Note: the PDK is modified. The flow below ran on IHP SG13G2 with a modified .lib file, in which the cells' delays, pin capacitances and power were randomly rescaled. The results are therefore not those of the original IHP SG13G2. The other PDK files (.lef, .gds, wire RC) are unchanged.

==> config.mk <==
export PLATFORM = ihp-sg13g2
export DESIGN_NAME = div_sched
export DESIGN_NICKNAME = d
export VERILOG_FILES = /design/src/rtl/div_sched_pkg.sv /design/src/rtl/div_sched_div.sv /design/src/rtl/div_sched.sv
export SDC_FILE = /design/constraint.sdc
export NUM_CORES = 1
export LEC_CHECK = 0
export ABC_CLOCK_PERIOD_IN_PS = 7100
export BUFFER_PORTS_ARGS = -buffer_cell sg13g2_buf_2
export CORE_MARGIN = 17
export CORE_UTILIZATION = 60
export CTS_CLUSTER_DIAMETER = 40
export CTS_CLUSTER_SIZE = 7
export DETAILED_ROUTE_END_ITERATION = 8
export GPL_TIMING_DRIVEN = 1
export LIB_FILES = /design/modified/sg13g2_stdcell_typ_1p20V_25C.lib
export PLACE_DENSITY = 0.95
export RECOVER_POWER = 25
export SETUP_SLACK_MARGIN = 0.4
export SYNTH_ARGS = -nofsm -noshare
export SYNTH_HDL_FRONTEND = slang
export SYNTH_SLANG_ARGS = --single-unit
==> constraint.sdc <==
create_clock -name clk -period 7.1 [get_ports clk]
set_input_delay 1.065 -clock clk [delete_from_list [all_inputs] [get_ports clk]]
set_output_delay 1.065 -clock clk [all_outputs]
set_load 0.02 [all_outputs]
==> src/rtl/div_sched_pkg.sv <==
// rtl/div_sched_pkg.sv - shared state encoding and default sizes for the divider scheduler
package div_sched_pkg;

    localparam int N_DEF = 4;
    localparam int R_DEF = 4;

    typedef enum logic [2:0] {
        IDLE,
        SEN1,
        SEN2,
        WAIT,
        RESP
    } state_t;

endpackage

==> src/rtl/div_sched_div.sv <==
// rtl/div_sched_div.sv - sequential restoring divider, two cycles per quotient bit
module div #(
    parameter int N = 4
) (
    input  logic         clk,
    input  logic         reset_n,
    input  logic         sen1,
    input  logic         sen2,
    input  logic [N-1:0] dividend,
    input  logic [N-1:0] divisor,
    output logic         done,
    output logic [N-1:0] q
);

    localparam int CW = $clog2(2 * N + 1);

    logic [N:0]    rem;
    logic [N-1:0]  dvs;
    logic [CW-1:0] cnt;
    logic          run;

    // sen1 loads operands and clears done; sen2 launches 2N steps (even = shift, odd = subtract)
    always_ff @(posedge clk or negedge reset_n) begin
        if (!reset_n) begin
            rem  <= '0;
            q    <= '0;
            dvs  <= '0;
            cnt  <= '0;
            run  <= 1'b0;
            done <= 1'b0;
        end else if (sen1) begin
            rem  <= '0;
            q    <= dividend;
            dvs  <= divisor;
            done <= 1'b0;
            run  <= 1'b0;
        end else if (sen2) begin
            cnt <= CW'(2 * N);
            run <= 1'b1;
        end else if (run) begin
            if (!cnt[0]) begin
                rem <= {rem[N-1:0], q[N-1]};
                q   <= {q[N-2:0], 1'b0};
            end else if (rem >= {1'b0, dvs}) begin
                rem  <= rem - {1'b0, dvs};
                q[0] <= 1'b1;
            end
            cnt <= cnt - 1'b1;
            if (cnt == CW'(1)) begin
                run  <= 1'b0;
                done <= 1'b1;
            end
        end
    end

endmodule

==> src/rtl/div_sched.sv <==
// rtl/div_sched.sv - round-robin scheduler sharing one sequential divider among R requesters
module div_sched
    import div_sched_pkg::*;
#(
    parameter int N = N_DEF,
    parameter int R = R_DEF
) (
    input  logic           clk,
    input  logic           reset_n,
    input  logic [R-1:0]   req_valid,
    input  logic [R*N-1:0] req_dividend,
    input  logic [R*N-1:0] req_divisor,
    output logic [R-1:0]   req_ready,
    output logic [R-1:0]   rsp_valid,
    output logic [N-1:0]   rsp_quotient,
    output logic           rsp_div_zero,
    output logic           busy
);

    localparam int IW = (R > 1) ? $clog2(R) : 1;

    state_t        state, state_nx;
    logic [IW-1:0] last_grant, owner, win_idx;
    logic          win_found;
    logic [N-1:0]  win_a, win_b;
    logic [N-1:0]  op_a, op_b, q_cap, div_q;
    logic          div_zero, div_done, sen1, sen2;
    logic [R-1:0]  grant;
    int            rr_idx;

    always_comb begin
        win_found = 1'b0;
        win_idx   = '0;
        rr_idx    = 0;
        for (int i = 0; i < R; i++) begin
            rr_idx = (int'(last_grant) + 1 + i) % R;
            if (!win_found && req_valid[IW'(rr_idx)]) begin
                win_found = 1'b1;
                win_idx   = IW'(rr_idx);
            end
        end
    end

    assign win_a = req_dividend[win_idx*N +: N];
    assign win_b = req_divisor[win_idx*N +: N];

    always_comb begin
        state_nx = state;
        grant    = '0;
        sen1     = 1'b0;
        sen2     = 1'b0;
        case (state)
            IDLE: begin
                if (win_found) begin
                    grant[win_idx] = 1'b1;
                    state_nx       = (win_b == '0) ? RESP : SEN1;
                end
            end
            SEN1: begin
                sen1     = 1'b1;
                state_nx = SEN2;
            end
            SEN2: begin
                sen2     = 1'b1;
                state_nx = WAIT;
            end
            WAIT: begin
                if (div_done) state_nx = RESP;
            end
            RESP:    state_nx = IDLE;
            default: state_nx = IDLE;
        endcase
    end

    // grants are masked while reset is held so no handshake can be seen during reset
    assign req_ready = grant & {R{reset_n}};
    assign busy      = (state != IDLE);

    always_ff @(posedge clk or negedge reset_n) begin
        if (!reset_n) begin
            state        <= IDLE;
            last_grant   <= IW'(R - 1);
            owner        <= '0;
            op_a         <= '0;
            op_b         <= '0;
            q_cap        <= '0;
            div_zero     <= 1'b0;
            rsp_valid    <= '0;
            rsp_quotient <= '0;
            rsp_div_zero <= 1'b0;
        end else begin
            state     <= state_nx;
            rsp_valid <= '0;
            if (state == IDLE && win_found) begin
                last_grant <= win_idx;
                owner      <= win_idx;
                op_a       <= win_a;
                op_b       <= win_b;
                div_zero   <= (win_b == '0);
                q_cap      <= '1;
            end
            if (state == WAIT && div_done) q_cap <= div_q;
            if (state == RESP) begin
                rsp_valid    <= R'(1) << owner;
                rsp_quotient <= q_cap;
                rsp_div_zero <= div_zero;
            end
        end
    end

    div #(.N(N)) u_div (
        .clk      (clk),
        .reset_n  (reset_n),
        .sen1     (sen1),
        .sen2     (sen2),
        .dividend (op_a),
        .divisor  (op_b),
        .done     (div_done),
        .q        (div_q)
    );

endmodule

==> ihp-sg13g2_excerpts/config.mk <==
# Some lines of ihp-sg13g2/config.mk
# A value set with ?= is a default, which the design's own settings replace.
export DONT_USE_CELLS += \
sg13g2_lgcp_1 \
sg13g2_sighold \
sg13g2_slgcp_1 \
sg13g2_dfrbp_2
export IO_PLACER_V ?= Metal2
export IO_PLACER_H ?= Metal3
export CORE_MARGIN ?= 17.5
export PLACE_DENSITY ?= 0.65
export MIN_ROUTING_LAYER    ?= Metal2
export MAX_ROUTING_LAYER    ?= Metal5
==> ihp-sg13g2_excerpts/tech.lef <==
# Some lines of ihp-sg13g2/lef/sg13g2_tech.lef
LAYER Metal1
  TYPE ROUTING ;
  DIRECTION HORIZONTAL ;
  PITCH 0.42 ;
  WIDTH 0.16 ;
END Metal1
LAYER Metal2
  TYPE ROUTING ;
  DIRECTION VERTICAL ;
  PITCH 0.48 ;
  WIDTH 0.20 ;
END Metal2
LAYER Metal3
  TYPE ROUTING ;
  DIRECTION HORIZONTAL ;
  PITCH 0.42 ;
  WIDTH 0.20 ;
END Metal3
LAYER Metal4
  TYPE ROUTING ;
  DIRECTION VERTICAL ;
  PITCH 0.48 ;
  WIDTH 0.20 ;
END Metal4
LAYER Metal5
  TYPE ROUTING ;
  DIRECTION HORIZONTAL ;
  PITCH 0.42 ;
  WIDTH 0.20 ;
END Metal5
# Some lines of ihp-sg13g2/lef/sg13g2_stdcell.lef
SITE CoreSite
  CLASS CORE ;
  SIZE 0.48 BY 3.78 ;
END CoreSite
==> ihp-sg13g2_excerpts/setRC.tcl <==
# Some lines of ihp-sg13g2/setRC.tcl
# Resistance in kohm and capacitance in pF, per um of wire. Final timing uses extracted values instead.
set_layer_rc -layer Metal2 -resistance 2.53519E-03 -capacitance 1.69121E-04
set_layer_rc -layer Metal3 -resistance 1.54329E-03 -capacitance 1.82832E-04
set_layer_rc -layer Metal4 -resistance 6.31424E-04 -capacitance 1.66454E-04
set_layer_rc -layer Metal5 -resistance 6.84051E-04 -capacitance 8.57431E-05
set_wire_rc -signal -resistance 2.07259E-03 -capacitance 1.73072E-04
set_wire_rc -clock -resistance 2.48603E-03 -capacitance 1.44812E-04
==> ihp-sg13g2_excerpts/modified/cells.lib <==
/* modified .lib (not the original values) */
/* An excerpt, not the whole library; the values are the modified ones that the flow read. It holds,
   for a selection of cell families, the type with the most total area after synthesis (run 1). It
   also covers part of the worst setup path after layout (run 1). Delay tables are given for some
   arcs of that path, cut to the rows and columns near its slews and loads. Where several tables fit
   an arc's edges, the slowest sets its delay; tables that set no delay on this path are left out.
   Further tables are examples, with their first few index points only. Everything else is left out.
   */
/* /design/modified/sg13g2_stdcell_typ_1p20V_25C.lib (modified) */
library (sg13g2_stdcell_typ_1p20V_25C) {
  delay_model : table_lookup;
  capacitive_load_unit (1,pf);
  leakage_power_unit : "1pW";
  time_unit : "1ns";
  voltage_unit : "1V";
  input_threshold_pct_fall : 50;
  input_threshold_pct_rise : 50;
  nom_voltage : 1.2;
  output_threshold_pct_fall : 50;
  output_threshold_pct_rise : 50;
  slew_lower_threshold_pct_fall : 20;
  slew_lower_threshold_pct_rise : 20;
  slew_upper_threshold_pct_fall : 80;
  slew_upper_threshold_pct_rise : 80;
  power_lut_template (POWER_7x7ds1) {
    variable_1 : input_transition_time;
    variable_2 : total_output_net_capacitance;
  }
  lu_table_template (TIMING_DELAY_7x7ds1) {
    variable_1 : input_net_transition;
    variable_2 : total_output_net_capacitance;
  }
  power_lut_template (passive_POWER_7x1ds1) {
    variable_1 : input_transition_time;
  }
  cell (sg13g2_a21oi_1) {
    area : 9.072;
    cell_leakage_power : 232.388;
    pin (Y) {
      direction : "output";
      function : "!((A1*A2)+B1)";
      max_capacitance : 0.3;
      timing () {
        related_pin : "B1";
        timing_sense : negative_unate;
        timing_type : combinational;
        when : "(A1 * !A2)";
        cell_fall (TIMING_DELAY_7x7ds1) {
          index_1 ("0.0186, 0.0966, 0.174");
          index_2 ("0.001, 0.0234, 0.039");
          values ( \
            "0.0322786, 0.107812, 0.158166", \
            "0.0638703, 0.174758, 0.229509", \
            "0.0806815, 0.224778, 0.288966" \
          );
        }
      }
    }
    pin (A1) {
      direction : "input";
      capacitance : 0.00337559;
    }
    pin (A2) {
      direction : "input";
      capacitance : 0.00341543;
    }
    pin (B1) {
      direction : "input";
      capacitance : 0.00322368;
    }
  }
  cell (sg13g2_and2_1) {
    area : 9.072;
    cell_leakage_power : 162.38;
    pin (X) {
      direction : "output";
      function : "(A*B)";
      max_capacitance : 0.3;
      timing () {
        related_pin : "A";
        timing_sense : positive_unate;
        timing_type : combinational;
        cell_rise (TIMING_DELAY_7x7ds1) {
          index_1 ("0.0186, 0.0966");
          index_2 ("0.001, 0.0234");
          values ( \
            "0.116684, 0.237744", \
            "0.173337, 0.296111" \
          );
        }
      }
    }
    pin (A) {
      direction : "input";
      capacitance : 0.00239001;
    }
    pin (B) {
      direction : "input";
      capacitance : 0.00238395;
    }
  }
  cell (sg13g2_buf_1) {
    area : 7.2576;
    cell_leakage_power : 175.404;
    pin (X) {
      direction : "output";
      function : "A";
      max_capacitance : 0.3;
      timing () {
        related_pin : "A";
        timing_sense : positive_unate;
        timing_type : combinational;
        cell_rise (TIMING_DELAY_7x7ds1) {
          index_1 ("0.6408, 1.263");
          index_2 ("0.0234, 0.039, 0.0648");
          values ( \
            "0.251498, 0.295038, 0.367273", \
            "0.318324, 0.361785, 0.433444" \
          );
        }
      }
    }
    pin (A) {
      direction : "input";
      capacitance : 0.00228602;
    }
  }
  cell (sg13g2_dfrbpq_1) {
    area : 48.9888;
    cell_leakage_power : 949.56;
    pin (Q) {
      direction : "output";
      function : "IQ";
      max_capacitance : 0.3;
      timing () {
        related_pin : "CLK";
        timing_sense : non_unate;
        timing_type : rising_edge;
        cell_rise (TIMING_DELAY_7x7ds1) {
          index_1 ("0.0186, 0.0966");
          index_2 ("0.001, 0.0234, 0.039");
          values ( \
            "0.282925, 0.401016, 0.479418", \
            "0.350928, 0.470061, 0.548673" \
          );
        }
      }
    }
    pin (CLK) {
      direction : "input";
      capacitance : 0.00301895;
      internal_power () {
        rise_power (passive_POWER_7x1ds1) {
          index_1 ("0.0186, 0.0966");
          values ( \
            "0.00662808, 0.0063963" \
          );
        }
      }
    }
    pin (D) {
      direction : "input";
      capacitance : 0.00154739;
    }
    pin (RESET_B) {
      direction : "input";
      capacitance : 0.00554446;
    }
    ff (IQ,IQN) {
      clear : "RESET_B'";
      clocked_on : "CLK";
      next_state : "D";
    }
  }
  cell (sg13g2_inv_1) {
    area : 5.4432;
    cell_leakage_power : 80.6441;
    pin (Y) {
      direction : "output";
      function : "!(A)";
      max_capacitance : 0.3;
      timing () {
        related_pin : "A";
        timing_sense : negative_unate;
        timing_type : combinational;
        cell_fall (TIMING_DELAY_7x7ds1) {
          index_1 ("0.174, 0.3294");
          index_2 ("0.001, 0.0234");
          values ( \
            "0.0806509, 0.243032", \
            "0.102349, 0.324544" \
          );
        }
      }
    }
    pin (A) {
      direction : "input";
      capacitance : 0.00329757;
    }
  }
  cell (sg13g2_mux2_1) {
    area : 18.144;
    cell_leakage_power : 359.655;
    pin (X) {
      direction : "output";
      function : "(!S*A0)+(S*A1)";
      max_capacitance : 0.3;
      timing () {
        related_pin : "A0";
        timing_sense : positive_unate;
        timing_type : combinational;
        cell_rise (TIMING_DELAY_7x7ds1) {
          index_1 ("0.0186, 0.0966");
          index_2 ("0.001, 0.0234");
          values ( \
            "0.139972, 0.265091", \
            "0.202892, 0.328601" \
          );
        }
      }
      internal_power () {
        related_pin : "S";
        rise_power (POWER_7x7ds1) {
          index_1 ("0.0186, 0.0966, 0.174");
          index_2 ("0.001, 0.0234, 0.039");
          values ( \
            "0.00644451, 0.00671473, 0.00673426", \
            "0.00637966, 0.00663618, 0.00667764", \
            "0.0063575, 0.00656376, 0.00660749" \
          );
        }
      }
    }
    pin (A0) {
      direction : "input";
      capacitance : 0.00330885;
    }
    pin (A1) {
      direction : "input";
      capacitance : 0.00343269;
    }
    pin (S) {
      direction : "input";
      capacitance : 0.00600987;
    }
  }
  cell (sg13g2_nand2_1) {
    area : 7.2576;
    cell_leakage_power : 75.5584;
    pin (Y) {
      direction : "output";
      function : "!(A*B)";
      max_capacitance : 0.3;
      timing () {
        related_pin : "A";
        timing_sense : negative_unate;
        timing_type : combinational;
        cell_rise (TIMING_DELAY_7x7ds1) {
          index_1 ("0.0186, 0.0966");
          index_2 ("0.001, 0.0234");
          values ( \
            "0.0427098, 0.163297", \
            "0.0821665, 0.243484" \
          );
        }
      }
    }
    pin (A) {
      direction : "input";
      capacitance : 0.00372285;
    }
    pin (B) {
      direction : "input";
      capacitance : 0.00384177;
    }
  }
  cell (sg13g2_nor2b_1) {
    area : 9.072;
    pin (Y) {
      direction : "output";
      function : "!(A+!B_N)";
      max_capacitance : 0.3;
      timing () {
        related_pin : "B_N";
        timing_sense : positive_unate;
        timing_type : combinational;
        cell_rise (TIMING_DELAY_7x7ds1) {
          index_1 ("0.0186, 0.0966");
          index_2 ("0.001, 0.0234");
          values ( \
            "0.118619, 0.335278", \
            "0.173958, 0.391025" \
          );
        }
      }
    }
    pin (A) {
      direction : "input";
      capacitance : 0.00289425;
    }
    pin (B_N) {
      direction : "input";
      capacitance : 0.00224327;
    }
  }
  cell (sg13g2_nor3_1) {
    area : 9.072;
    cell_leakage_power : 86.5265;
    pin (Y) {
      direction : "output";
      function : "!(A+B+C)";
      max_capacitance : 0.3;
      timing () {
        related_pin : "A";
        timing_sense : negative_unate;
        timing_type : combinational;
        cell_rise (TIMING_DELAY_7x7ds1) {
          index_1 ("0.0186, 0.0966, 0.174, 0.3294");
          index_2 ("0.001, 0.0234, 0.039");
          values ( \
            "0.126665, 0.454743, 0.680034", \
            "0.168861, 0.499924, 0.725921", \
            "0.194487, 0.535727, 0.762077", \
            "0.228738, 0.600633, 0.830871" \
          );
        }
      }
    }
    pin (A) {
      direction : "input";
      capacitance : 0.00298087;
    }
    pin (B) {
      direction : "input";
      capacitance : 0.00299204;
    }
    pin (C) {
      direction : "input";
      capacitance : 0.00286977;
    }
  }
  cell (sg13g2_o21ai_1) {
    area : 9.072;
    cell_leakage_power : 250.747;
    pin (Y) {
      direction : "output";
      function : "!((A1+A2)*B1)";
      max_capacitance : 0.3;
      timing () {
        related_pin : "A2";
        timing_sense : negative_unate;
        timing_type : combinational;
        cell_rise (TIMING_DELAY_7x7ds1) {
          index_1 ("0.0186, 0.0966");
          index_2 ("0.0234, 0.039, 0.0648");
          values ( \
            "0.376473, 0.563301, 0.871928", \
            "0.438466, 0.625906, 0.934738" \
          );
        }
      }
      internal_power () {
        related_pin : "B1";
        rise_power (POWER_7x7ds1) {
          index_1 ("0.0186, 0.0966");
          index_2 ("0.001, 0.0234, 0.039");
          values ( \
            "0.00127734, 0.0016647, 0.00165895", \
            "0.00116167, 0.00148667, 0.00151607" \
          );
        }
      }
    }
    pin (A1) {
      direction : "input";
      capacitance : 0.00374242;
    }
    pin (A2) {
      direction : "input";
      capacitance : 0.00370807;
    }
    pin (B1) {
      direction : "input";
      capacitance : 0.00356269;
    }
  }
  cell (sg13g2_or2_1) {
    area : 9.072;
    cell_leakage_power : 108.001;
    pin (X) {
      direction : "output";
      function : "(A+B)";
      max_capacitance : 0.3;
      timing () {
        related_pin : "A";
        timing_sense : positive_unate;
        timing_type : combinational;
        cell_rise (TIMING_DELAY_7x7ds1) {
          index_1 ("0.0186, 0.0966");
          index_2 ("0.001, 0.0234, 0.039");
          values ( \
            "0.0698947, 0.151703, 0.20556", \
            "0.115978, 0.198435, 0.252357" \
          );
        }
      }
    }
    pin (A) {
      direction : "input";
      capacitance : 0.00298719;
    }
    pin (B) {
      direction : "input";
      capacitance : 0.00277952;
    }
  }
  cell (sg13g2_xnor2_1) {
    area : 14.5152;
    cell_leakage_power : 181.133;
    pin (Y) {
      direction : "output";
      function : "!(A^B)";
      max_capacitance : 0.3;
      timing () {
        related_pin : "A";
        timing_sense : non_unate;
        timing_type : combinational;
        cell_rise (TIMING_DELAY_7x7ds1) {
          index_1 ("0.0186, 0.0966, 0.174");
          index_2 ("0.001, 0.0234");
          values ( \
            "0.0679951, 0.233019", \
            "0.102422, 0.273229", \
            "0.123809, 0.307959" \
          );
        }
      }
    }
    pin (A) {
      direction : "input";
      capacitance : 0.00764563;
    }
    pin (B) {
      direction : "input";
      capacitance : 0.0069201;
    }
  }
}
# results with the modified .lib
* After elaboration in Yosys (flattened, before gate mapping)
Cells that the tools add are included.
Operators by class: add/subtract/negate cells 6, multipliers 0, divide/modulo/power cells 0, order comparisons 7, eq/ne operators 10, shift-type cells 3, muxes and demuxes 54, bitwise logic cells 2, reduce and logical (&&, ||, !) cells 21
Operator list (count):
- 2-to-1 mux 4 bit | 10
- variable part select 16 x 5 -> 4 bit | 2
- 2-to-1 mux 1 bit | 25
- 2-to-1 mux 5 bit | 5
- < comparator 2 x 4 -> 1 bit, second input constant | 4
- 2-to-1 mux 3 bit | 4
- one-hot mux 3 bit (4 select lines) | 1
- AND reduction 3 bit | 3
- binary-select mux 1 bit (select 2 bit) | 4
- 2-to-1 mux 2 bit | 4
- nonzero test 2 bit | 4
- adder 2 bit, second input constant | 3
- equality test 3 x 2 -> 1 bit, second input constant | 2
- logical AND 1 bit | 6
- != test 2 bit, second input constant | 3
- >= comparator 5 x 4 -> 1 bit | 1
- subtractor 5 x 4 -> 5 bit | 1
- bitwise AND 4 bit | 1
- equality test 4 x 1 -> 1 bit, second input constant | 1
- logical NOT 4 bit | 1
- AND reduction 2 bit | 2
- << shifter 1 x 2 -> 4 bit, first input constant | 1
- subtractor 4 x 1 -> 4 bit, second input constant | 1
- equality test 3 x 1 -> 1 bit, second input constant | 1
- other kinds (11) | 13
Storage, ports and cells: register bits after elaboration 48, latch bits 0, memory bits (writable) 0, memory bits (read-only) 0, bits of input ports 38, output and inout bits 14, memories kept 0

* Depth between registers and ports, before layout
Gate-level depths: netlist (run 1).
word-level depth 21, gate-level depth with buffers 8, gate-level depth less buffers 7

* Cells and area by module
From an unflattened synthesis (run 1), not the netlist that was laid out.
Unflattened totals: cells, all modules 250, area, all modules 4632.1 um2
By module, submodules not included:
- div_sched | times used 1, cells each 126, area each 2699.8 um2
- div | times used 1, cells each 124, area each 1932.3 um2

* Worst setup path after synthesis (run 1)
Ideal clock, no wire load.
path type input port to output port, from input req_valid[1], to output req_ready[3], arrival 2.586 ns, data required time 6.035 ns, path slack 3.449 ns, cell stages on the path 6, path buffers 1, path through nor2b_1 a21oi_1 o21ai_1 buf_2 inv_1 nor3_1
On the way: longest elaborated chain between the ends 20, elaborated cells on any way between the ends 34, classes of those cells 2 x order compare; 24 x mux; 1 x bitwise; 7 x reduce/logical
Ends and longest elaborated chain:
- from (decl) | line div_sched.sv:10 | input logic [R-1:0] req_valid,
- binary-select mux 1 bit (select 2 bit) | line div_sched.sv:37 | if (!win_found && req_valid[IW'(rr_idx)]) begin
- 2-to-1 mux 1 bit (implied by the code) (2 in series) | line div_sched.sv:37
- 2-to-1 mux 1 bit | line div_sched.sv:37
- logical NOT 1 bit | line div_sched.sv:37
- logical AND 1 bit | line div_sched.sv:37
- 2-to-1 mux 1 bit | line div_sched.sv:37
- logical NOT 1 bit | line div_sched.sv:37
- logical AND 1 bit | line div_sched.sv:37
- [... 3 more ...]
- 2-to-1 mux 2 bit | line div_sched.sv:37
- < comparator 2 x 3 -> 1 bit (implied by the code) / >= comparator 2 x 1 -> 1 bit (equally long branches) | line div_sched.sv:55 | grant[win_idx] = 1'b1;
- logical AND 1 bit (implied by the code) | line div_sched.sv:55
- 2-to-1 mux 1 bit (implied by the code) | line div_sched.sv:55
- demux 1 bit (select 2 bit) | line div_sched.sv:55
- 2-to-1 mux 4 bit * | line div_sched.sv:54 | if (win_found) begin
- 2-to-1 mux 4 bit * | line div_sched.sv:52 | case (state)
- bitwise AND 4 bit * | line div_sched.sv:76 | assign req_ready = grant & {R{reset_n}};
- to (decl) | line div_sched.sv:13 | output logic [R-1:0] req_ready,
Mark *: on every way between the ends. The rest lies on a longest branch, timed or not. The select of a mux whose other input is x is not followed.

* Worst setup path after layout (run 1)
Same ends and word-level chain as after synthesis.

* The excerpt's cells in the synthesized netlist (run 1)
Cells by type:
- dfrbpq_1 | count 48, area of all instances 2351.5 um2
- mux2_1 | count 21, area of all instances 381.0 um2
- o21ai_1 | count 22, area of all instances 199.6 um2
- nand2_1 | count 23, area of all instances 166.9 um2
- a21oi_1 | count 15, area of all instances 136.1 um2
- nor3_1 | count 15, area of all instances 136.1 um2
- inv_1 | count 16, area of all instances 87.1 um2
- xnor2_1 | count 6, area of all instances 87.1 um2
- nor2b_1 | count 8, area of all instances 72.6 um2
- buf_1 | count 7, area of all instances 50.8 um2
- and2_1 | count 5, area of all instances 45.4 um2
- or2_1 | count 3, area of all instances 27.2 um2
- other types (17) | count 51, area of all instances 749.3 um2
- total | count 240, area of all instances 4490.6 um2

* Worst setup path after layout (run 1), arc by arc
Loads are pin plus wire capacitance. Wire resistance can move a delay away from a plain table lookup.
Start of the path: path type input port to output port, arrival at the input port 1.0650 ns
Arc by arc:
- buf_2 | pins A -> X, edges rise -> rise, input wire delay 0.0000 ns, input slew 0.0001 ns, fanout 4, load 0.0164 pF, cell delay 0.0712 ns
- nor2b_1 | pins B_N -> Y, edges rise -> rise, input wire delay 0.0001 ns, input slew 0.0432 ns, fanout 2, load 0.0095 pF, cell delay 0.2186 ns
- a21oi_1 | pins B1 -> Y, edges rise -> fall, input wire delay 0.0000 ns, input slew 0.1578 ns, fanout 1, load 0.0056 pF, cell delay 0.1054 ns
- o21ai_1 | pins A2 -> Y, edges fall -> rise, input wire delay 0.0001 ns, input slew 0.0898 ns, fanout 5, load 0.0465 pF, cell delay 0.7100 ns
- buf_1 | pins A -> X, edges rise -> rise, input wire delay 0.0001 ns, input slew 0.8276 ns, fanout 8, load 0.0597 pF, cell delay 0.3723 ns
- inv_1 | pins A -> Y, edges rise -> fall, input wire delay 0.0003 ns, input slew 0.2519 ns, fanout 2, load 0.0086 pF, cell delay 0.1568 ns
- nor3_1 | pins A -> Y, edges fall -> rise, input wire delay 0.0001 ns, input slew 0.1137 ns, fanout 1, load 0.0034 pF, cell delay 0.2098 ns
- buf_2 | pins A -> X, edges rise -> rise, input wire delay 0.0000 ns, input slew 0.1831 ns, fanout 1, load 0.0227 pF, cell delay 0.1557 ns
End of the path: arrival 3.0658 ns, data required time 6.0350 ns, path slack 2.9692 ns

# results with the modified .lib
==> results of run 1 <==
[layer usage]
metal	wire [um]	GRT usage, %	vias up
Metal5	0	0	-
Metal4	303	0.197	0
Metal3	3580	13.0	61
Metal2	4020	18.8	848
Metal1	-	-	1021
[registers in the layout, summed over array words and instances, names as in the netlist, 2 cells and up]
name,flops
u_div.cnt,4
owner,2
op_b,4
q_cap,4
state,3
rsp_quotient,4
op_a,4
rsp_valid,4
u_div.q,4
last_grant,2
u_div.dvs,4
u_div.rem,5
[Yosys cell counts (5+ instances only)]
master    count
a21oi_1      15
nor3_1       15
nor2b_1       8
mux4_1        8
nand2b_1     10
xnor2_1       6
nor2_1       10
and2_1        5
buf_1         7
nand2_1      23
o21ai_1      22
dfrbpq_1     48
mux2_1       21
inv_1        16
[path summary, 6_finish.rpt]
kind                                     from         endpoint  depth (start not counted)  slack (ns)
min in group asynchronous             reset_n  rsp_quotient[3]                          1        1.30
worst max register to register  last_grant[1]         div_zero                          7        3.59
max in group asynchronous             reset_n          op_b[1]                          5        4.79
worst max-delay path             req_valid[1]     req_ready[3]                          8        2.97
worst min register to register       owner[1]     rsp_valid[0]                          1        0.55
worst min-delay path                 owner[1]     rsp_valid[0]                          1        0.55
[report_power, final]
group	internal (mW)	total (mW)	switching [mW]
combinational	0.128	0.304	0.176
clock	0.0434	0.101	0.0579
sequential	0.311	0.370	0.0588
total	0.482	0.775	0.293
[logic make-up (layout without fill, tap and decap cells)]
logic type	after synthesis	in the layout
AND/OR/NAND/NOR	90	90
flip-flops	48	48
AO/OA/AOI/OAI	41	41
multiplexers	29	29
buffers and inverters	25	93
XOR/XNOR	7	7
[cell type report]
type                       instances  area [um^2]
clock buffer                       9          131
fill                             308         2020
inverter                          16         87.1
multi-input combinational        167         1980
sequential                        48         2350
timing repair buffer              68          575
==> flow_summary_export.csv, run 1 <==
group,metric,value,unit
yosys,synthCells,240,
yosys,synth_compound_area_share,8.56,%
place,gp_congestion,0.595,
setup_path,path_cells,"buf_2, nor2b_1, a21oi_1, o21ai_1, buf_1, inv_1, nor3_1, buf_2",
setup_path,slowest_delay,0.71,ns
cts,cts_resized,0,
cts,clockBufferDepth,2,
die,die-height,121,um
yosys,synth_nets,278,
finish,final_common_cell,"dfrbpq_1",
setup_path,criticalPathCategory,"in2out",
die,initial_core_util,62.8,%
finish,n_antenna_cell,0,
die,io_pins,52,
cts,cts.sinks,48,
setup_path,path_delay_family,"compound AO/OA/AOI/OAI gates",
sta,fin_ws,2.97,ns
cts,cts-hold-fix-buffers,0,
yosys,synth.distinct_cells,29,
setup_path,path_common_cell,"buf_2",
sta,fin_tns_setup,0,ns
finish,syn_to_final_growth,14.2,%
yosys,synth_area,4490,um^2
flow_run,cap_viol_max_count,0,
place,detailedPlace.worstSlack,3.00,ns
cts,cts_buffers,9,
yosys,synth_comb_area_leader,"simple AND/OR/NAND/NOR gates",
grt,grt_pass1_vias,2043,
sta,slew-limit-headroom,67.0,%
sta,post-route-period-util,58.2,%
drt,drtPass1Iterations,4,
finish,mostFrequentLayoutCells,"48 x dfrbpq_1, 45 x buf_2, 23 x nand2_1, 23 x buf_1, 22 x o21ai_1",
grt,grt_util_all_layers,7.84,%
setup_path,crit_required,6.03,ns
yosys,synth_simple_gate_area_share,18.1,%
die,rows,22,
drt,first_iter_violations,103,
sta,rsz0062_at_grt,"false",
sta,min_period,4.13,ns
setup_path,critPathLaunchType,"input port",
cts,htreeDepth,3,
finish,final_layout_size_suffix_gt1_share,18.8,%
sta,drv_fanout,0,
sta,hold_viol_final,0,
setup_path,critical_path_arrival,3.07,ns
cts,clock_latency,0.23,ns
cts,root_buffer,"buf_4",
place,dp_hpwl,6.33,mm
setup_path,crit_slowest_cell,"o21ai_1",
status,status,"completed",
power,p_leak,279,nW
yosys,synth-xor-area-share,2.26,%
grt,antenna_found_initial,0,
setup_path,critPathBufInv,4,
yosys,synth_area_leaders,"dfrbpq_1 52%, mux2_1 8.5%, mux4_1 6.8%",
drt,vias,1930,
cts,clkTransAtPathRegs,0.04,ns
sta,final_max_slew_viol_count,0,
drt,drc,0,
sta,finalSetupViolations,0,
yosys,ys_ff_latch,48,
yosys,syn_avg_cell_area,18.7,um^2
die,dieArea,14500,um^2
cts,cts_tree,"done",
yosys,muxShareOfSynthArea,15.3,%
setup_path,end_kind,"output port",
sta,skew,0.00721,ns
finish,final_cells,308,
finish,final_area,5130,um^2
die,taps,0,
min_path,min_path_type,"reg2reg",
drt,totalWireLength,7.90,mm
power,peakVddDrop,0.949,mV
yosys,yosysSeqAreaShare,52.4,%
grt,grt_pass1_wl,12.7,mm
yosys,synth_ff_type,"dfrbpq_1",
die,chipWidth,121,um
setup_path,path_max_fanout,8,
yosys,ys_warn_count,1,
place,place.port_buffers,51,
grt,grt_max_degree,9,
sta,max_freq,242,MHz
sta,worstMarginPinSlew,0.828,ns
die,core,7150,um^2
place,dp_cells,299,
power,finalPower,775,uW
yosys,synthDominantCellAreaShare,52.4,%
power,power_density,151,nW/um^2
cts,cts_setup_buffers,0,
finish,nNetsFinal,348,
drt,wl_per_cell,25.7,um
sta,hold_ws,0.553,ns
drt,postRouteAntennaNets,0,
drt,via_per_inst,6.27,
place,place_area,5010,um^2
finish,fin_util,71.8,%
yosys,yosysTopAreaCell,"dfrbpq_1",
grt,grt-ovfl-total,0,
(Power assumes the default switching activity.)
==> inputs of run 2 (changes only) <==
--- a/config.mk
+++ b/config.mk
@@ -5,16 +5,16 @@
 export SDC_FILE = /design/constraint.sdc
 export NUM_CORES = 1
 export LEC_CHECK = 0
-export ABC_CLOCK_PERIOD_IN_PS = 7100
+export ABC_CLOCK_PERIOD_IN_PS = 3300
 export BUFFER_PORTS_ARGS = -buffer_cell sg13g2_buf_2
 export CORE_MARGIN = 17
-export CORE_UTILIZATION = 60
+export CORE_UTILIZATION = 50
 export CTS_CLUSTER_DIAMETER = 40
 export CTS_CLUSTER_SIZE = 7
 export DETAILED_ROUTE_END_ITERATION = 8
 export GPL_TIMING_DRIVEN = 1
 export LIB_FILES = /design/modified/sg13g2_stdcell_typ_1p20V_25C.lib
-export PLACE_DENSITY = 0.95
+export PLACE_DENSITY = 0.87
 export RECOVER_POWER = 25
 export SETUP_SLACK_MARGIN = 0.4
 export SYNTH_ARGS = -nofsm -noshare
==> constraint.sdc (replaced) <==
create_clock -name clk -period 3.3 [get_ports clk]
set_input_delay 0.495 -clock clk [delete_from_list [all_inputs] [get_ports clk]]
set_output_delay 0.495 -clock clk [all_outputs]
set_load 0.02 [all_outputs]
# results with the modified .lib
==> flow_summary_export.csv, run 2 (synthesis results as in run 1) <==
group,metric,value,unit
power,finalPower,1.67,mW
place,dp_hpwl,6.12,mm
finish,final_common_cell,"buf_2",
setup_path,crit_slowest_cell,"mux4_1",
setup_path,end_kind,"flip-flop",
sta,rsz0062_at_grt,"false",
setup_path,criticalPathCategory,"reg2reg",
grt,grt-ovfl-total,0,
sta,slew-limit-headroom,83.8,%
drt,drc,0,
finish,largest_reg_flops,5,
die,initial_core_util,52.6,%
sta,final_max_slew_viol_count,0,
cts,htreeDepth,3,
die,taps,0,
sta,hold_ws,0.547,ns
finish,multi_input_area,1980,um^2
finish,fin_util,61.1,%
sta,fin_ws,0.614,ns
die,dieArea,16600,um^2
sta,min_period,2.69,ns
die,chipWidth,129,um
finish,seqCellArea,2350,um^2
finish,fillers,432,
cts,cts-hold-fix-buffers,0,
die,core,8530,um^2
setup_path,path_common_cell,"o21ai_1",
drt,first_iter_violations,97,
cts,cts_tree,"done",
setup_path,slowest_delay,0.54,ns
cts,clockBufferDepth,2,
finish,final_layout_size_suffix_gt1_share,20.8,%
sta,max_freq,372,MHz
drt,postRouteAntennaNets,0,
finish,mostFrequentLayoutCells,"52 x buf_2, 47 x dfrbpq_1, 26 x buf_1",
grt,antenna_found_initial,0,
grt,grt_pass1_vias,1972,
finish,syn_to_final_growth,16.1,%
cts,cts.sinks,48,
sta,skew,0.00461,ns
place,detailedPlace.worstSlack,0.366,ns
cts,clock_latency,0.23,ns
drt,wl_per_cell,23.7,um
sta,hold_viol_final,0,
cts,clkTransAtPathRegs,0.04,ns
place,dp_cells,305,
drt,totalWireLength,7.55,mm
power,peakVddDrop,3.15,mV
setup_path,path_max_fanout,6,
cts,root_buffer,"buf_4",
grt,grt_util_all_layers,6.61,%
min_path,min_path_type,"reg2reg",
sta,finalSetupViolations,0,
sta,drv_fanout,0,
die,die-height,129,um
power,p_leak,424,nW
finish,final_cells,318,
die,rows,24,
setup_path,rrSetupSlack,0.61,ns
die,io_pins,52,
sta,post-route-period-util,81.4,%
place,gp_congestion,0.597,
setup_path,critPathLaunchType,"flip-flop",
drt,drtPass1Iterations,4,
power,power_density,320,nW/um^2
drt,wl_metal2,3.80,mm
place,place_area,5050,um^2
grt,grt_max_degree,9,
drt,vias,1897,
setup_path,path_cells,"nand2b_1, a21oi_1, o21ai_1, buf_1, mux4_1, nor4_2, buf_2, nand2_2, o21ai_1",
finish,nNetsFinal,358,
finish,n_antenna_cell,0,
place,place.port_buffers,51,
sta,fin_tns_setup,0,ns
finish,max_flop_register,"u_div.rem",
sta,worstMarginPinSlew,0.406,ns
setup_path,crit_required,3.26,ns
flow_run,cap_viol_max_count,0,
cts,cts_buffers,9,
drt,wl_metal4,150,um
finish,final_area,5210,um^2
grt,grt_pass1_wl,12.1,mm
drt,wl_metal3,3.60,mm
setup_path,critical_path_arrival,2.64,ns
status,status,"completed",
drt,via_per_inst,5.97,
==> run 2: final timing paths <==
check / end / from / cells past startpoint
worst max-delay path: div_zero / last_grant[1] / 9
worst min-delay path: rsp_valid[0] / owner[1] / 1
worst max register to register: div_zero / last_grant[1] / 9
worst min register to register: rsp_valid[0] / owner[1] / 1
max in group asynchronous: op_a[2] / reset_n / 4
min in group asynchronous: q_cap[3] / reset_n / 1
==> run 2: area by class of cell <==
class	instances	area share (%)
inverters	16	1.67
repair buffers	78	12.7
clock buffers	9	2.51
multi-input cells	167	38.0
flip-flops and latches	48	45.1
==> run 2: where the power goes <==
group,internal (mW),switching (mW),total [mW]
registers,0.670,0.126,0.796
clock network,0.0932,0.118,0.212
logic,0.282,0.379,0.661
total,1.04,0.623,1.67
==> run 2: what timing repair did <==
action | CTS | global route
gates resized for setup | 0 | 1
pin swaps | 1 | 1
setup buffers | 1 | 3
endpoints found under the setup margin | 1 | 9
==> run 2: worst max-delay path: cells and delay by family, from the launching register on <==
kind | cells | cell delay (ns)
multiplexers | 1 | 0.54
buffers and inverters | 2 | 0.36
flip-flops | 1 | 0.41
AND/OR/NAND/NOR | 3 | 0.61
AO/OA/AOI/OAI | 3 | 0.48
==> run 2: per-layer routing <==
metal	vias up	track usage (%)	share of wire (%)
Metal5	-	0	0
Metal4	0	0	2.0
Metal3	29	11.4	48
Metal2	831	15.5	50
Metal1	1037	-	-
==> inputs of run 3 (changes only) <==
--- a/config.mk
+++ b/config.mk
@@ -5,7 +5,7 @@
 export SDC_FILE = /design/constraint.sdc
 export NUM_CORES = 1
 export LEC_CHECK = 0
-export ABC_CLOCK_PERIOD_IN_PS = 3300
+export ABC_CLOCK_PERIOD_IN_PS = 2470
 export BUFFER_PORTS_ARGS = -buffer_cell sg13g2_buf_2
 export CORE_MARGIN = 17
 export CORE_UTILIZATION = 50
==> constraint.sdc (replaced) <==
create_clock -name clk -period 2.47 [get_ports clk]
set_input_delay 0.3705 -clock clk [delete_from_list [all_inputs] [get_ports clk]]
set_output_delay 0.3705 -clock clk [all_outputs]
set_load 0.02 [all_outputs]
# results with the modified .lib
==> flow_summary_export.csv, run 3 (synthesis results as in run 1) <==
group,metric,value,unit
cts,clockBufferDepth,2,
cts,cts_buffers,9,
finish,final_area,5750,um^2
setup_path,rrSetupSlack,-0.06,ns
setup_path,reg2reg_from,"last_grant[1]",
finish,fin_util,67.4,%
sta,finalSetupViolations,3,
sta,fin_ws,-0.0590,ns
drt,vias,2109,
cts,cts_tree,"done",
sta,max_freq,395,MHz
grt,grt_util_all_layers,7.04,%
grt,antenna_found_initial,0,
setup_path,criticalPathCategory,"reg2reg",
sta,drv_fanout,0,
power,power_density,440,nW/um^2
setup_path,critical_path_arrival,2.53,ns
status,status,"finished, violations left",
cts,root_buffer,"buf_4",
drt,totalWireLength,8.40,mm
die,die-height,129,um
finish,syn_to_final_growth,28.1,%
grt,grt_pass1_wl,13.0,mm
sta,hold_viol_final,0,
setup_path,crit_required,2.47,ns
sta,skew,0.00781,ns
finish,max_flop_register,"u_div.rem",
setup_path,critPathLaunchType,"flip-flop",
sta,min_period,2.53,ns
status,violations,"setup timing",
cts,clock_latency,0.23,ns
finish,seqCellArea,2360,um^2
drt,postRouteAntennaNets,0,
drt,drc,0,
die,rows,24,
finish,nNetsFinal,394,
setup_path,slowest_delay,0.44,ns
drt,via_per_inst,5.84,
die,initial_core_util,52.6,%
sta,worstMarginPinSlew,0.458,ns
grt,grt_pass1_vias,2108,
cts,clkTransAtPathRegs,0.05,ns
grt,grt-ovfl-total,0,
finish,final_layout_size_suffix_gt1_share,28.0,%
setup_path,path_cells,"buf_2, mux2_1, a22oi_1, o21ai_1, buf_4, mux4_1, nor4_2, buf_2, nand2_2, buf_2, nand2b_2",
place,detailedPlace.worstSlack,-0.106,ns
setup_path,crit_slowest_cell,"mux4_1",
finish,n_antenna_cell,0,
sta,rsz0062_at_grt,"true",
sta,post-route-period-util,102,%
place,dp_hpwl,6.32,mm
cts,htreeDepth,3,
cts,cts.sinks,48,
place,place.port_buffers,51,
setup_path,r2r_cells,11,
setup_path,path_max_fanout,4,
place,gp_congestion,0.619,
die,chipWidth,129,um
finish,multi_input_area,2050,um^2
finish,fillers,380,
min_path,min_path_type,"in2async",
finish,final_common_cell,"buf_2",
drt,wl_per_cell,23.3,um
setup_path,timing.rr.end,"state[2]",
flow_run,cap_viol_max_count,0,
die,taps,0,
setup_path,end_kind,"flip-flop",
cts,cts-hold-fix-buffers,0,
die,core,8530,um^2
grt,grt_max_degree,9,
power,peakVddDrop,4.81,mV
sta,hold_ws,0.541,ns
place,place_area,5170,um^2
drt,drtPass1Iterations,4,
sta,final_max_slew_viol_count,0,
die,dieArea,16600,um^2
sta,slew-limit-headroom,81.8,%
power,p_leak,383,nW
finish,largest_reg_flops,5,
setup_path,path_common_cell,"buf_2",
finish,mostFrequentLayoutCells,"62 x buf_2, 53 x buf_1, 42 x dfrbpq_1",
die,io_pins,52,
drt,first_iter_violations,97,
==> run 3: cell types whose count changed in the layout (fill, tap and decap cells not counted), moves of 2 or more <==
cell      previous run  this run
buf_8                0         3
nor2b_2              0         3
a21oi_1             15        13
dfrbpq_2             1         6
dfrbpq_1            47        42
a21oi_2              0         2
buf_1               26        53
buf_2               52        62
nor3_1              15        11
nand2_2              1         4
buf_16               0         2
nor2b_1              8         5
nor3_2               0         4
nand2_1             23        20
==> run 3: critical path: cells and delay by family (launching register included) <==
family                 cells  cell delay (ns)
and+or+nand+nor            3             0.42
muxes                      2             0.69
DFF                        1             0.37
AOI/OAI and AO/OA          2             0.30
buffers and inverters      4             0.54
==> run 3: through the flow <==
| step | power (mW) | std cells | setup TNS, ns |
|---|---|---|---|
| after floorplan | 1.71 | 240 | -0.433 |
| after global placement | 1.92 | 318 | -0.0415 |
| after detailed placement | 1.98 | 318 | -0.227 |
| after CTS | 2.42 | 350 | -0.0472 |
| after global routing | 2.71 | 361 | -0.684 |
| final | 2.53 | 361 | -0.121 |
==> run 3: worst max path at each step <==
stage / start / end
3_5_place_dp: req_valid[0] / div_zero
6_report: last_grant[1] / state[2]
4_1_cts: last_grant[1] / state[2]
3_3_place_gp: req_valid[0] / div_zero
2_1_floorplan: last_grant[1] / div_zero
5_1_grt: last_grant[1] / state[2]
==> run 3: cell type report <==
type                       count  area share (%)
sequential                    48            41.1
timing repair buffer         114            18.6
inverter                      16            1.55
clock buffer                  16            3.15
multi-input combinational    167            35.6
==> run 3: where the power goes <==
group	switching (mW)	total, mW	internal [mW]
clock	0.174	0.329	0.154
combinational	0.602	1.15	0.543
sequential	0.160	1.06	0.898
==> run 3: timing repair <==
action                     in CTS  in global routing
gates resized for setup        22                 17
pin swaps                       7                  5
setup buffers                  16                 11
setup endpoints to repair      35                 34
==> run 3: routing by layer <==
metal	global-route usage [%]	wire length [um]	up-vias
Metal1	-	-	1117
Metal2	17.7	4390	927
Metal3	11.2	3680	65
Metal4	0	335	0
Metal5	0	0	-
